`src/rtl/run_sequencer_pkg.sv`:
```
// Shared state encoding and index-width helper for the run sequencer and its trace buffer.
package run_sequencer_pkg;

   typedef enum logic [2:0] {
      ST_IDLE   = 3'd0,
      ST_LAUNCH = 3'd1,
      ST_RUN    = 3'd2,
      ST_GAP    = 3'd3,
      ST_FINISH = 3'd4
   } state_e;

   function automatic int idx_w(input int n);
      return (n > 1) ? $clog2(n) : 1;
   endfunction

endpackage

```
`src/rtl/run_sequencer_trace_buffer.sv`:
```
// Circular (pc, inst) trace with saturating fill count; reads are relative to the oldest entry.
module trace_buffer
   import run_sequencer_pkg::*;
#(
   parameter int DEPTH  = 16,
   parameter int DATA_W = 17
) (
   input  logic                    clk,
   input  logic                    rst,
   input  logic                    clr,
   input  logic                    we,
   input  logic [DATA_W-1:0]       wr_data,
   input  logic [idx_w(DEPTH)-1:0] rd_addr,
   output logic [DATA_W-1:0]       rd_data,
   output logic [idx_w(DEPTH):0]   count
);
   localparam int AW = idx_w(DEPTH);
   localparam logic [AW:0] FULL = (AW+1)'(DEPTH);

   logic [DATA_W-1:0] mem_q [DEPTH];
   logic [AW-1:0]     ptr_q, ptr_d;
   logic [AW:0]       count_q, count_d;
   logic [AW-1:0]     rd_idx;

   always_comb begin
      ptr_d   = ptr_q;
      count_d = count_q;
      if (clr) begin
         ptr_d   = '0;
         count_d = '0;
      end else if (we) begin
         ptr_d = ptr_q + 1'b1;
         if (count_q != FULL) count_d = count_q + 1'b1;
      end
   end

   always_ff @(posedge clk) begin
      if (rst) begin
         ptr_q   <= '0;
         count_q <= '0;
      end else begin
         ptr_q   <= ptr_d;
         count_q <= count_d;
      end
   end

   always_ff @(posedge clk) begin
      if (we && !clr) mem_q[ptr_q] <= wr_data;
   end

   // count == DEPTH truncates to 0 in AW bits, which is exactly the wrap we want
   assign rd_idx  = ptr_q - count_q[AW-1:0] + rd_addr;
   assign rd_data = ({1'b0, rd_addr} < count_q) ? mem_q[rd_idx] : '0;
   assign count   = count_q;

endmodule

```
`src/rtl/run_sequencer.sv`:
```
// Run controller: sequences NUM_PROGS programs through the core start/done handshake,
// with per-program watchdog, saturating RUN-cycle counter and a (pc, inst) trace.
//   state  | meaning
//   IDLE   | after reset, waiting for go
//   LAUNCH | one cycle, core_start raised, core_done ignored, watchdog cleared
//   RUN    | program executing; count cycles, trace, watch for done/timeout
//   GAP    | core_start low, waiting for core_done to drop before next program
//   FINISH | sequence over; run_done pulsed on entry, go starts a new sequence
module run_sequencer
   import run_sequencer_pkg::*;
#(
   parameter int PC_W        = 8,
   parameter int INST_W      = 9,
   parameter int NUM_PROGS   = 3,
   parameter int TIMEOUT_W   = 16,
   parameter int CYC_W       = 32,
   parameter int TRACE_DEPTH = 16
) (
   input  logic                          clk,
   input  logic                          rst,
   input  logic                          go,
   input  logic [TIMEOUT_W-1:0]          timeout_limit,
   input  logic                          core_done,
   input  logic [PC_W-1:0]               core_pc,
   input  logic [INST_W-1:0]             core_inst,
   output logic                          core_start,
   output logic [idx_w(NUM_PROGS)-1:0]   prog_sel,
   output logic                          busy,
   output logic                          run_done,
   output logic                          timed_out,
   output logic [CYC_W-1:0]              cycle_count,
   input  logic [idx_w(TRACE_DEPTH)-1:0] trace_rd_addr,
   output logic [PC_W-1:0]               trace_rd_pc,
   output logic [INST_W-1:0]             trace_rd_inst,
   output logic [idx_w(TRACE_DEPTH):0]   trace_count
);
   localparam int SEL_W  = idx_w(NUM_PROGS);
   localparam int DATA_W = PC_W + INST_W;
   localparam logic [SEL_W-1:0] LAST_PROG = SEL_W'(NUM_PROGS - 1);

   state_e               state_q, state_d;
   logic                 core_start_q, core_start_d;
   logic                 busy_q, busy_d;
   logic                 run_done_q, run_done_d;
   logic                 timed_out_q, timed_out_d;
   logic [SEL_W-1:0]     prog_sel_q, prog_sel_d;
   logic [CYC_W-1:0]     cycle_count_q, cycle_count_d;
   logic [TIMEOUT_W-1:0] wd_q, wd_d;
   logic [TIMEOUT_W-1:0] limit_q, limit_d;
   logic                 trace_we, trace_clr;
   logic [DATA_W-1:0]    trace_rd_data;

   always_comb begin
      state_d       = state_q;
      prog_sel_d    = prog_sel_q;
      timed_out_d   = timed_out_q;
      cycle_count_d = cycle_count_q;
      wd_d          = wd_q;
      limit_d       = limit_q;
      trace_we      = 1'b0;
      trace_clr     = 1'b0;
      case (state_q)
         ST_IDLE, ST_FINISH: begin
            if (go) begin
               state_d       = ST_LAUNCH;
               prog_sel_d    = '0;
               timed_out_d   = 1'b0;
               cycle_count_d = '0;
               limit_d       = timeout_limit;
               wd_d          = '0;
               trace_clr     = 1'b1;
            end
         end
         ST_LAUNCH: begin
            state_d = ST_RUN;
            wd_d    = '0;
         end
         ST_RUN: begin
            wd_d     = wd_q + 1'b1;
            trace_we = 1'b1;
            if (cycle_count_q != '1) cycle_count_d = cycle_count_q + 1'b1;
            // done takes priority over a watchdog expiry in the same cycle
            if (core_done) begin
               state_d = (prog_sel_q == LAST_PROG) ? ST_FINISH : ST_GAP;
            end else if (limit_q != '0 && wd_d == limit_q) begin
               timed_out_d = 1'b1;
               state_d     = ST_FINISH;
            end
         end
         ST_GAP: begin
            if (!core_done) begin
               state_d    = ST_LAUNCH;
               prog_sel_d = prog_sel_q + 1'b1;
            end
         end
         default: state_d = ST_IDLE;
      endcase
      core_start_d = (state_d == ST_LAUNCH) || (state_d == ST_RUN);
      busy_d       = core_start_d || (state_d == ST_GAP);
      run_done_d   = (state_d == ST_FINISH) && (state_q != ST_FINISH);
   end

   always_ff @(posedge clk) begin
      if (rst) begin
         state_q       <= ST_IDLE;
         core_start_q  <= 1'b0;
         busy_q        <= 1'b0;
         run_done_q    <= 1'b0;
         timed_out_q   <= 1'b0;
         prog_sel_q    <= '0;
         cycle_count_q <= '0;
         wd_q          <= '0;
         limit_q       <= '0;
      end else begin
         state_q       <= state_d;
         core_start_q  <= core_start_d;
         busy_q        <= busy_d;
         run_done_q    <= run_done_d;
         timed_out_q   <= timed_out_d;
         prog_sel_q    <= prog_sel_d;
         cycle_count_q <= cycle_count_d;
         wd_q          <= wd_d;
         limit_q       <= limit_d;
      end
   end

   trace_buffer #(
      .DEPTH  (TRACE_DEPTH),
      .DATA_W (DATA_W)
   ) u_trace (
      .clk     (clk),
      .rst     (rst),
      .clr     (trace_clr),
      .we      (trace_we),
      .wr_data ({core_pc, core_inst}),
      .rd_addr (trace_rd_addr),
      .rd_data (trace_rd_data),
      .count   (trace_count)
   );

   assign core_start  = core_start_q;
   assign busy        = busy_q;
   assign run_done    = run_done_q;
   assign timed_out   = timed_out_q;
   assign prog_sel    = prog_sel_q;
   assign cycle_count = cycle_count_q;
   assign {trace_rd_pc, trace_rd_inst} = trace_rd_data;

endmodule
```
`config.mk`:
```
export PLATFORM = asap7
export DESIGN_NAME = run_sequencer
export DESIGN_NICKNAME = d
export VERILOG_FILES = /design/src/rtl/run_sequencer_pkg.sv /design/src/rtl/run_sequencer_trace_buffer.sv /design/src/rtl/run_sequencer.sv
export SDC_FILE = /design/constraint.sdc
export NUM_CORES = 1
export LEC_CHECK = 0
export BUFFER_PORTS_ARGS = -buffer_cell BUFx2_ASAP7_75t_R
export CORE_MARGIN = 1.5
export CORE_UTILIZATION = 35
export CORNER = TC
export CTS_CLUSTER_SIZE = 14
export DETAILED_ROUTE_END_ITERATION = 8
export GPL_ROUTABILITY_DRIVEN = 0
export PLACE_DENSITY_LB_ADDON = 0.05
export SYNTH_ARGS = -nofsm -noshare
export SYNTH_HDL_FRONTEND = slang
export SYNTH_HIERARCHICAL = 1
export SYNTH_MINIMUM_KEEP_SIZE = 0
export SYNTH_SLANG_ARGS = --single-unit
```
`constraint.sdc`:
```
# times in ps, capacitances in fF
create_clock -name clk -period 2360 [get_ports clk]
set_clock_uncertainty 15 [all_clocks]
set_input_delay 708 -clock clk [delete_from_list [all_inputs] [get_ports clk]]
set_output_delay 708 -clock clk [all_outputs]
set_load 2 [all_outputs]
```
* After elaboration in Yosys (flattened, before gate mapping)
Memory sizes are Yosys's and may differ from the RTL's.
Cells that the tools add are included.
Widths: inputs -> output; s select.
** Word-level totals
- Bits in registers :: 82
- RAM bits :: 272
- Input bits :: 41
- Output and inout bits :: 60
- Word-level logic and storage cells :: 81
- Memories kept :: 1
** Operators by class
- Add/subtract/negate cells :: 7
- $lt $le $gt $ge :: 1
- Equal/unequal tests :: 18
- Multiplexer cells :: 24
- Reduce and logical (&&, ||, !) cells :: 19
** Memory list
- u_trace.mem_q :: depth 16, bits a word 17, read ports 1, clocked after Yosys merged registers in 0, write ports 1, line run_sequencer_trace_buffer.sv:20 : logic [DATA_W-1:0] mem_q [DEPTH];
** Operator list (number)
- $mux 32 :: 2
- $pmux 32 s2 :: 1
- $pmux 16 s3 :: 1
- $add 32x1->32 const B :: 1
- $ne 32x32->1 const B :: 1
- $mux 17 :: 1
- $add 16x1->16 const B :: 1
- $eq 16x16->1 :: 1
- $mux 16 :: 1
- $reduce_bool 16->1 :: 1
- $mux 3 :: 5
- $eq 3x2->1 const B :: 4
- $pmux 3 s4 :: 1
- $ne 2x2->1 const B :: 5
- $mux 1 :: 8
- $eq 3x1->1 const B :: 2
- $eq 3x3->1 const B :: 2
- $reduce_and 2->1 :: 3
- $reduce_and 3->1 :: 2
- $add 5x1->5 const B :: 1
- $lt 4x5->1 :: 1
- $ne 5x5->1 const B :: 1
- $add 4x1->4 const B :: 1
- $add 4x4->4 :: 1
- other kinds (15) :: 21

* Logic depth before layout (Yosys ltp)
Gate-level depths: netlist of run 1.
- Depth in word-level cells :: 9
- Gate-level depth with buffers :: 16
- Mapped depth without buffers :: 12

* Hierarchy
Netlist of run 1, hierarchy kept.
** By module, submodules not included
- trace_buffer :: times used 1, cells an instance 1705, area each 216.848 um^2, seq. area each 81.940 um^2
- run_sequencer :: times used 1, cells an instance 461, area each 57.824 um^2, seq. area each 21.287 um^2

* Worst setup path after synthesis of run 1
Ideal clock, no wire load.
- Kind :: input-to-output
- From :: input port trace_rd_addr[0]
- To :: output port trace_rd_pc[4]
- Arrival :: 1121.3 ps
- Data required time :: 1637.0 ps
- Path slack :: 515.7 ps
- Stages on the path :: 15
- Buffers on the path :: 5
- Path through :: BUFx2 -> BUFx2 -> BUFx2 -> NAND2x1 -> FAx1 -> INVx1 -> FAx1 -> INVx1 -> OR2x2 -> BUFx2 -> BUFx2 -> OR4x1 -> AOI21x1 -> OR4x1 -> AO22x2
** Between the ends
- Cells in the longest elaborated chain, start to end :: 3
- Elaborated cells between the ends (all ways) :: 4
- Classes of those cells :: add/sub (1); order compare (1); mux (1); memory (1)
** RTL lines
- start, declared :: line run_sequencer.sv:32 : input logic [idx_w(TRACE_DEPTH)-1:0] trace_rd_addr,
- $add 4x4->4 :: line run_sequencer_trace_buffer.sv:52 : assign rd_idx = ptr_q - count_q[AW-1:0] + rd_addr;
- $mem_v2 16x17
- $mux 17 * :: line run_sequencer_trace_buffer.sv:53 : assign rd_data = ({1'b0, rd_addr} < count_q) ? mem_q[rd_idx] : '0;
- end, declared :: line run_sequencer.sv:33 : output logic [PC_W-1:0] trace_rd_pc,
Every way passes the cells marked *; elsewhere a longest branch is shown, timed or not.

* Worst setup path in the final report of run 1
- From :: input port trace_rd_addr[1]
- To :: output port trace_rd_pc[5]
Same word-level chain as after synthesis.

==> results of run 1 <==
[sequential cells by signal (all words and copies together) (netlist names), 2 cells and up]
signal	flops
state_q	3
u_trace/count	5
limit_q	16
prog_sel	2
cycle_count	32
wd_q	16
u_trace/ptr_q	4
u_trace/mem_q	272
[cells in the mapped netlist, types with 2 or more instances]
cell,number,area share (%)
OR5x1,4,0.17
FAx1,4,0.30
AOI21x1,20,0.85
OR2x2,44,1.4
INVx1,77,1.2
AO22x2,6,0.32
AO32x1,5,0.21
AND5x1,3,0.13
AND4x1,31,1.2
OA211x2,18,0.76
NOR3x1,2,0.12
AND3x1,209,6.7
NAND2x1,190,6.1
AO21x1,298,9.5
AOI211x1,6,0.38
OA22x2,12,0.64
BUFx6f,9,0.48
BUFx4f,2,0.085
AND2x2,66,2.1
OR4x1,74,2.7
OAI21x1,17,0.72
AO221x1,73,3.9
OA21x2,178,6.6
NOR2x1,149,4.7
DFFHQNx1,354,38
AOI221x1,12,0.89
OAI22x1,18,0.96
OR3x1,46,1.5
XOR2x2,9,0.53
OA31x2,2,0.16
BUFx2,163,4.3
BUFx3,27,0.86
XNOR2x2,23,1.3
AO32x2,5,0.24
[critical path: cells and delay by family]
kind	cells	cell delay [ps]
buffers and inverters	7	186
AO/OA/AOI/OAI	3	75
AND/OR/NAND/NOR	2	99
adder cells (fa/ha/maj)	3	134
[metrics by stage]
| step | std cells | util, % | hold slack [ps] | instance area (um2) | power, mW |
|---|---|---|---|---|---|
| final | 2378 | 36.64 | 39.00 | 285.0 | 0.4505 |
| after global routing | 2378 | 36.64 | 40.50 | 285.0 | 0.4642 |
| after CTS | 2378 | 36.64 | 39.36 | 285.0 | 0.4541 |
| after detailed placement | 2348 | 35.48 | 38.53 | 276.0 | 0.3094 |
| after global placement | 2348 | 35.48 | 39.72 | 276.0 | 0.3092 |
| after floorplan | 2166 | - | 36.81 | 274.7 | 0.2976 |
[power groups by stage]
stage	registers (mW)	clock network, mW	logic (mW)
finish	0.208	0.146	0.0965
global route	0.208	0.154	0.101
CTS	0.208	0.149	0.0970
detailed placement	0.213	0	0.0966
global placement	0.213	0	0.0964
floorplan	0.211	0	0.0864
[per-layer routing]
layer	part of all wire, %	global-route usage, %
M2	43	21.17
M3	48	17.81
M4	6.4	1.694
M5	2.5	1.414
M6	0	0
M7	0	0
[area by class of cell]
| cell class | instances | area share [%] |
|---|---|---|
| Sequential cell | 354 | 36.22 |
| Inverter | 79 | 1.243 |
| Multi-Input combinational cell | 1532 | 53.39 |
| Timing Repair Buffer | 125 | 3.351 |
| Tap cell | 258 | 2.640 |
| Clock buffer | 29 | 3.110 |
| Clock inverter | 1 | 0.05116 |
[logic make-up (layout without fill, tap and decap cells)]
logic type	Yosys count	after routing	share of synthesized area, %
xor gates and xnor gates	33	33	1.932
and+or+nand+nor	823	823	26.96
buffers and inverters	280	234	7.023
DFF	354	354	37.58
AOI/OAI and AO/OA	671	671	26.16
adders and majority gates	5	5	0.3450
[worst max-delay path by stage]
stage	slack [ps]	cells after the start	startpoint	end
2_1_floorplan	516	15	trace_rd_addr[0]	trace_rd_pc[4]
3_3_place_gp	426	15	trace_rd_addr[1]	trace_rd_pc[5]
3_5_place_dp	420	15	trace_rd_addr[1]	trace_rd_pc[5]
4_1_cts	420	15	trace_rd_addr[1]	trace_rd_pc[5]
5_1_grt	390	15	trace_rd_addr[1]	trace_rd_pc[5]
6_report	421	15	trace_rd_addr[1]	trace_rd_pc[5]
==> flow_metrics.tcl, run 1 <==
set metrics [dict create \
    cts_hold_buffers 0 \
    core_area_um2 777.9 \
    cts_tree "built" \
    final.period_utilization_pct 82.16 \
    finalSetupTns_ps 0 \
    power_density_mw_per_mm2 1581 \
    grt_first_pass_wirelength_mm 10.57 \
    die_w_um 31.01 \
    cp-start-kind "input pin" \
    rr_worst_depth 8 \
    synth-seq-area-share_pct 37.58 \
    fill_cells 3692 \
    multi_input_area_um2 152.2 \
    wl_m2_mm 3.143 \
    synth_area_um2 274.7 \
    pwr-share-comb_pct 21.4 \
    crit_path_max_fanout 23 \
    synth_seq_cells 354 \
    cpMaxStageDelayCell "FAx1" \
    vias 19810 \
    ir_drop_mv 0.7886 \
    root_buffer "BUFx8" \
    clock-sinks 354 \
    overflow 0 \
    min_period_ps 1939 \
    fin_nets 2166 \
    cts_made_buffers 29 \
    port_buffers 100 \
    synthesis.nets 2211 \
    cts_max_level 1 \
    synth_ff_type "DFFHQNx1" \
    critical_path_class "input pin to output pin" \
    grt_pass1_vias 17440 \
    slew_headroom_pct 9.308 \
    switchingPower_mw 0.1264 \
    final_cell_mix "DFFHQNx1 (354), AO21x1 (298), AND3x1 (209), NAND2x1 (190), OA21x2 (178)" \
    postCtsSetupBuffers 0 \
    status "completed" \
    max-cap-violations 0 \
    hold_depth 1 \
    rsz0062_at_grt "false" \
    p_sw_share_pct 28.06 \
    critPathArrivalTime_ps 1216 \
    drc 0 \
    end_kind "output pin" \
    r2r-start "state_q[0]" \
    netlist_instances 2166 \
    diodes 0 \
    clkTransAtPathRegs_ps 14 \
    layout-drive-gt1-share_pct 24.86 \
    cts_buffer_depth 3 \
    p_clk_share_pct 32.4 \
    synth-async-reset-ratio_pct 0 \
    dpl.hpwl_mm 4.138 \
    final_max_slew_viol_count 0 \
    ys_types 44 \
    cp_slowest_stage_delay_ps 67 \
    ctsResizeCount 0 \
    rrSetupSlack_ps 1720 \
    leakagePower_nw 253.9 \
    synth_warnings 33 \
    fmax_ghz 0.5157 \
    layout_setup_ws_ps 420.9 \
    dr_wl_m4_um 466 \
    hold_path_class "flop to flop" \
    pre_cts_slack_ps 420.1 \
    m3_length_mm 3.473 \
    initial_core_util_pct 35.31 \
    worstPathRequired_ps 1637 \
    timing.rr.end "u_trace/mem_q[14][4]" \
    rows 103 \
    num_io_pins 101 \
    hold_path.startpoint "timed_out" \
    grtUsageTotal_pct 8.692 \
    cp_cell_sequence "BUFx2, INVx1, FAx1, INVx1, FAx1, INVx1, FAx1, INVx1, NAND2x1, BUFx3, AO21x1, AOI221x1, OR4x1, AO22x2, BUFx2" \
    seqCellArea_um2 103.2 \
    dr.pass1.iters 4 \
    die_h_um 31.01 \
    worst_slew_pin_slew_ps 290.2 \
    ant_nets 0 \
    hold_viol_final 0 \
    clock_latency_ps 99 \
    cp_common_cell "INVx1" \
    wl_per_cell_um 3.054 \
    min_to "timed_out" \
    syn2layout_area_growth_pct 3.763 \
    grt_max_degree 145 \
    synth.avg_cell_area_um2 0.1268 \
    wirelength_mm 7.263 \
    layout_commonest_cell "DFFHQNx1" \
    viasPerCell 8.329 \
    p_int_mw 0.3238 \
    final-setup-viol-count 0 \
    drt_iter0_drc 504 \
    die_area_um2 961.8 \
    p_seq_share_pct 46.2 \
]
No activity file was read; power rests on OpenSTA's default activity.
==> run 2: changes to the inputs <==
Settings changed: ABC_AREA set to 1.
Clock period 2360 ps to 1650 ps, I/O delays scaled along.
==> flow_metrics.tcl, run 2 <==
set metrics [dict create \
    status "completed" \
    netlist_instances 2112 \
    dp_cells 2339 \
    timing.rr.end "cycle_count[11]" \
    ctsResizeCount 0 \
    cts_tree "built" \
    synth_warnings 33 \
    r2r-start "state_q[0]" \
    synth_seq_cells 354 \
    cp_common_cell "AOI21x1" \
    yosysMostFrequentCell "DFFHQNx1" \
    regMostFlops "u_trace/mem_q" \
    synth-seq-area-share_pct 38.52 \
    whs_ps 50.06 \
    fmax_ghz 0.6697 \
    worstPathRequired_ps 1140 \
    crit_path_max_fanout 26 \
    layout_commonest_cell "DFFHQNx1" \
    yosysTopAreaCell "DFFHQNx1" \
    synth.top_cells.by_count "DFFHQNx1 (354), AOI21x1 (273), NOR2x1 (262)" \
    dr.pass1.iters 4 \
    grtUsageTotal_pct 7.977 \
    overflow 0 \
    clock-sinks 354 \
    hold_viol_final 0 \
    synthTopCellsByArea "DFFHQNx1 (39%), AOI21x1 (12%), NOR2x1 (8.6%)" \
    cts_hold_buffers 0 \
    wl_per_cell_um 2.664 \
    ant_nets 0 \
    die_h_um 30.67 \
    cp-start-kind "input pin" \
    synth_ff_type "DFFHQNx1" \
    final_max_slew_viol_count 0 \
    drt_iter0_drc 314 \
    leakagePower_nw 249.0 \
    clkTransAtPathRegs_ps 13 \
    critPathArrivalTime_ps 983 \
    final-setup-viol-count 0 \
    m3_length_mm 2.963 \
    syn2layout_area_growth_pct 5.300 \
    wl_m2_mm 2.842 \
    synth.avg_cell_area_um2 0.1269 \
    wirelength_mm 6.310 \
    seqCellArea_um2 103.2 \
    synth_area_um2 268.0 \
    final.period_utilization_pct 90.50 \
    clock_latency_ps 99 \
    rr_worst_depth 7 \
    cts_max_level 1 \
    synth_top_area_share_pct 38.52 \
    fin_nets 2159 \
    max-cap-violations 0 \
    core_area_um2 761.4 \
    grt_first_pass_wirelength_mm 9.410 \
    largest_reg_flops 272 \
    final_cell_mix "DFFHQNx1 (354), AOI21x1 (273), NOR2x1 (262), AO21x1 (260), NAND2x1 (252)" \
    synthesis.nets 2157 \
    dr_wl_m4_um 346 \
    finalSetupTns_ps 0 \
    critPathCapture "trace_rd_inst[1]" \
    ir_drop_mv 0.8979 \
    critical_path_class "input pin to output pin" \
    end_kind "output pin" \
    num_io_pins 101 \
    die_w_um 30.67 \
    fill_cells 3705 \
    root_buffer "BUFx8" \
    multi_input_area_um2 145.4 \
    vias 17270 \
    dpl.hpwl_mm 3.709 \
    rrSetupSlack_ps 1115 \
    instances_no_fill 2369 \
    grt_pass1_vias 16160 \
    cpMaxStageDelayCell "INVx3" \
    cts_buffer_depth 3 \
    worst_slew_pin_slew_ps 277.6 \
    die_area_um2 940.6 \
    rsz0062_at_grt "false" \
    layout-drive-gt1-share_pct 17.65 \
    port_buffers 100 \
    slew_headroom_pct 13.25 \
    diodes 0 \
    cp_slowest_stage_delay_ps 74 \
    ys_types 39 \
    power_density_mw_per_mm2 2303 \
    cp_cell_sequence "BUFx2, INVx1, FAx1, INVx1, FAx1, BUFx6f, INVx3, BUFx6f, AOI21x1, OAI21x1, AOI21x1, NAND2x1, AOI21x1, BUFx2" \
    rows 102 \
    cts_made_buffers 29 \
    initial_core_util_pct 35.19 \
    grt_max_degree 124 \
    postCtsSetupBuffers 0 \
    synth-async-reset-ratio_pct 0 \
    crit_start "trace_rd_addr[1]" \
    hold_path_class "flop to flop" \
    drc 0 \
    viasPerCell 7.288 \
    min_period_ps 1493 \
]
-- run 2: changes by cell type after synthesis, sizes merged, moves of 24 or more --
cell / delta
OR3: -24
AOI21: +253
AO221: -73
AND3: -177
NOR2: +117
OA21: -74
OR4: -74
NAND2: +73
INV: +75
AND4: -26
BUF: -45
OAI21: +71
AO21: -38
OR2: -45
-- run 2: layout make-up --
type                       instances  area share (%)
multi-input combinational       1448           51.52
sequential                       354           36.59
timing repair buffer             127           3.607
clock buffer                      29           3.142
tap                              256           2.646
inverter                         154           2.444
clock inverter                     1         0.05167
-- run 2: where the power goes --
part / internal [mW] / total [mW] / switching [mW]
clock: 0.114 / 0.209 / 0.0944
sequential: 0.281 / 0.294 / 0.0130
combinational: 0.0532 / 0.147 / 0.0940
total: 0.448 / 0.650 / 0.201
-- run 2: metal layers --
layer	track usage, %	share of wire (%)	vias to the layer above
M7	0	0	-
M6	0	0	0
M5	1.248	2.5	0
M4	1.881	5.5	112
M3	15.97	47	538
M2	19.63	45	9726
M1	-	-	6889
-- run 2: worst min path at each step --
stage	slack (ps)	to	depth (start not counted)	from
finish	50	u_trace/mem_q[11][4]	2	u_trace/mem_q[11][4]
global route	52	u_trace/mem_q[11][5]	2	u_trace/mem_q[11][5]
CTS	50	u_trace/mem_q[11][5]	2	u_trace/mem_q[11][5]
detailed placement	49	u_trace/mem_q[11][5]	2	u_trace/mem_q[11][5]
global placement	50	u_trace/mem_q[11][5]	2	u_trace/mem_q[11][5]
floorplan	48	u_trace/mem_q[11][10]	2	u_trace/mem_q[11][10]
-- run 2: through the flow --
step                power [mW]  cell area [um2]  worst slack [ps]  util [%]
finish                  0.6498            282.2             156.8     37.06
global route            0.6718            282.2             125.4     37.06
CTS                     0.6563            282.2             172.8     37.06
detailed placement      0.4499            273.1             173.9     35.87
global placement        0.4500            273.1             180.2     35.87
floorplan               0.4323            268.0             280.7         -
-- run 2: critical path, delay by kind of cell --
family	cells	cell delay, ps
AOI/OAI and AO/OA	4	68
adders and majority gates	2	102
buffers and inverters	7	253
and+or+nand+nor	1	21
-- run 2: cell families (layout without fill, tap and decap cells) --
kind of cell    after synthesis  after routing  synth area share, %
simple gates                668            668                22.97
xor+xnor                     31             31                1.866
compound gates              745            745                29.12
fa+ha+maj                     4              4               0.3047
buf+inv                     310            311                7.221
flops                       354            354                38.52
==> run 3: changes to the inputs <==
Settings changed: CTS_BUF_LIST set to BUFx4_ASAP7_75t_R.
==> flow_metrics.tcl, run 3 (synthesized netlist as in run 2, its figures left out) <==
set metrics [dict create \
    status "completed" \
    grt_max_degree 124 \
    crit_path_max_fanout 26 \
    worst_slew_pin_slew_ps 285.6 \
    rrSetupSlack_ps 1115 \
    clock_latency_ps 104 \
    drc 0 \
    die_w_um 30.67 \
    drt_iter0_drc 256 \
    end_kind "output pin" \
    min_period_ps 1493 \
    dr.pass1.iters 4 \
    leakagePower_nw 248.5 \
    fmax_ghz 0.6700 \
    die_h_um 30.67 \
    postCtsSetupBuffers 0 \
    rows 102 \
    grt_first_pass_wirelength_mm 9.578 \
    num_io_pins 101 \
    cts_max_level 3 \
    core_area_um2 761.4 \
    die_area_um2 940.6 \
    diodes 0 \
    wl_per_cell_um 2.603 \
    cp-start-kind "input pin" \
    overflow 0 \
    total_power_mw 0.6581 \
    power_density_mw_per_mm2 2308 \
    grtUsageTotal_pct 8.195 \
    wirelength_mm 6.416 \
    hold_path.startpoint "u_trace/mem_q[11][4]" \
    regMostFlops "u_trace/mem_q" \
    hold_depth 2 \
    hold_path_class "flop to flop" \
    timing.rr.end "cycle_count[11]" \
    cts_hold_buffers 0 \
    rsz0062_at_grt "false" \
    pre_cts_slack_ps 173.9 \
    vias 17670 \
    viasPerCell 7.166 \
    grt_pass1_vias 16630 \
    r2r-start "state_q[0]" \
    finalSetupTns_ps 0 \
    final_max_slew_viol_count 0 \
    layout_commonest_cell "DFFHQNx1" \
    syn2layout_area_growth_pct 6.432 \
    cts_made_buffers 69 \
    final_cell_mix "DFFHQNx1 (354), AOI21x1 (273), NOR2x1 (262), AO21x1 (260), NAND2x1 (252)" \
    port_buffers 100 \
    layout-drive-gt1-share_pct 21.23 \
    final.period_utilization_pct 90.46 \
    critical_path_class "input pin to output pin" \
    hold_viol_final 0 \
    layout_setup_ws_ps 157.4 \
    clock-sinks 354 \
    ant_nets 0 \
    slew_headroom_pct 10.76 \
    root_buffer "BUFx4" \
    dpl.hpwl_mm 3.709 \
    cts_buffer_depth 3 \
    worstPathRequired_ps 1140 \
    initial_core_util_pct 35.19 \
    max-cap-violations 0 \
    critPathArrivalTime_ps 983 \
    fin_nets 2199 \
    cts_tree "built" \
    ctsResizeCount 0 \
    clkTransAtPathRegs_ps 17 \
    min_to "u_trace/mem_q[11][4]" \
    largest_reg_flops 272 \
    ir_drop_mv 0.7262 \
    fill_cells 3812 \
    rr_worst_depth 7 \
    final-setup-viol-count 0 \
]
## run 3: metrics by stage
step / util, % / std cells / hold WS (ps) / cell area (um2)
3_5_place_dp: 35.87 / 2339 / 49.33 / 273.1
3_3_place_gp: 35.87 / 2339 / 49.57 / 273.1
2_1_floorplan: - / 2112 / 48.37 / 268.0
6_report: 37.45 / 2465 / 49.95 / 285.2
4_1_cts: 37.45 / 2465 / 50.02 / 285.2
5_1_grt: 37.45 / 2465 / 51.59 / 285.2
## run 3: final cells by class
type,count,area (um2),area share [%]
well taps,256,7.465,2.618
inverters,154,6.896,2.418
clock buffers,107,10.92,3.829
multi-input cells,1448,145.4,50.98
clock inverters,19,1.123,0.3937
repair buffers,127,10.18,3.568
flip-flops and latches,354,103.2,36.20
## run 3: worst max-delay path by stage
stage	from	endpoint
detailed placement	trace_rd_addr[1]	trace_rd_inst[1]
CTS	trace_rd_addr[1]	trace_rd_inst[1]
floorplan	trace_rd_addr[1]	trace_rd_pc[1]
global route	trace_rd_addr[1]	trace_rd_inst[1]
finish	trace_rd_addr[1]	trace_rd_inst[1]
global placement	trace_rd_addr[1]	trace_rd_inst[1]
## run 3: power breakdown
group / internal (mW) / total (mW) / leakage, nW / switching, mW
clock network: 0.117 / 0.219 / 13.8 / 0.102
logic: 0.0533 / 0.148 / 159 / 0.0942
registers: 0.279 / 0.292 / 76.2 / 0.0130
## run 3: critical path: stages
cell and delay [ps]:
BUFx2 20, INVx1 15, FAx1 42, INVx1 21
FAx1 60, BUFx6f 42, INVx3 74, BUFx6f 49
AOI21x1 18, OAI21x1 15, AOI21x1 19, NAND2x1 22
AOI21x1 17, BUFx2 33
## run 3: routing by layer
metal / vias up / global-route usage [%] / wire (um)
M4: 154 / 2.413 / 421
M7: - / 0 / 0
M2: 9871 / 19.69 / 2841
M3: 615 / 15.88 / 2962
M1: 7025 / - / -
M5: 0 / 2.020 / 191
M6: 0 / 0 / 0
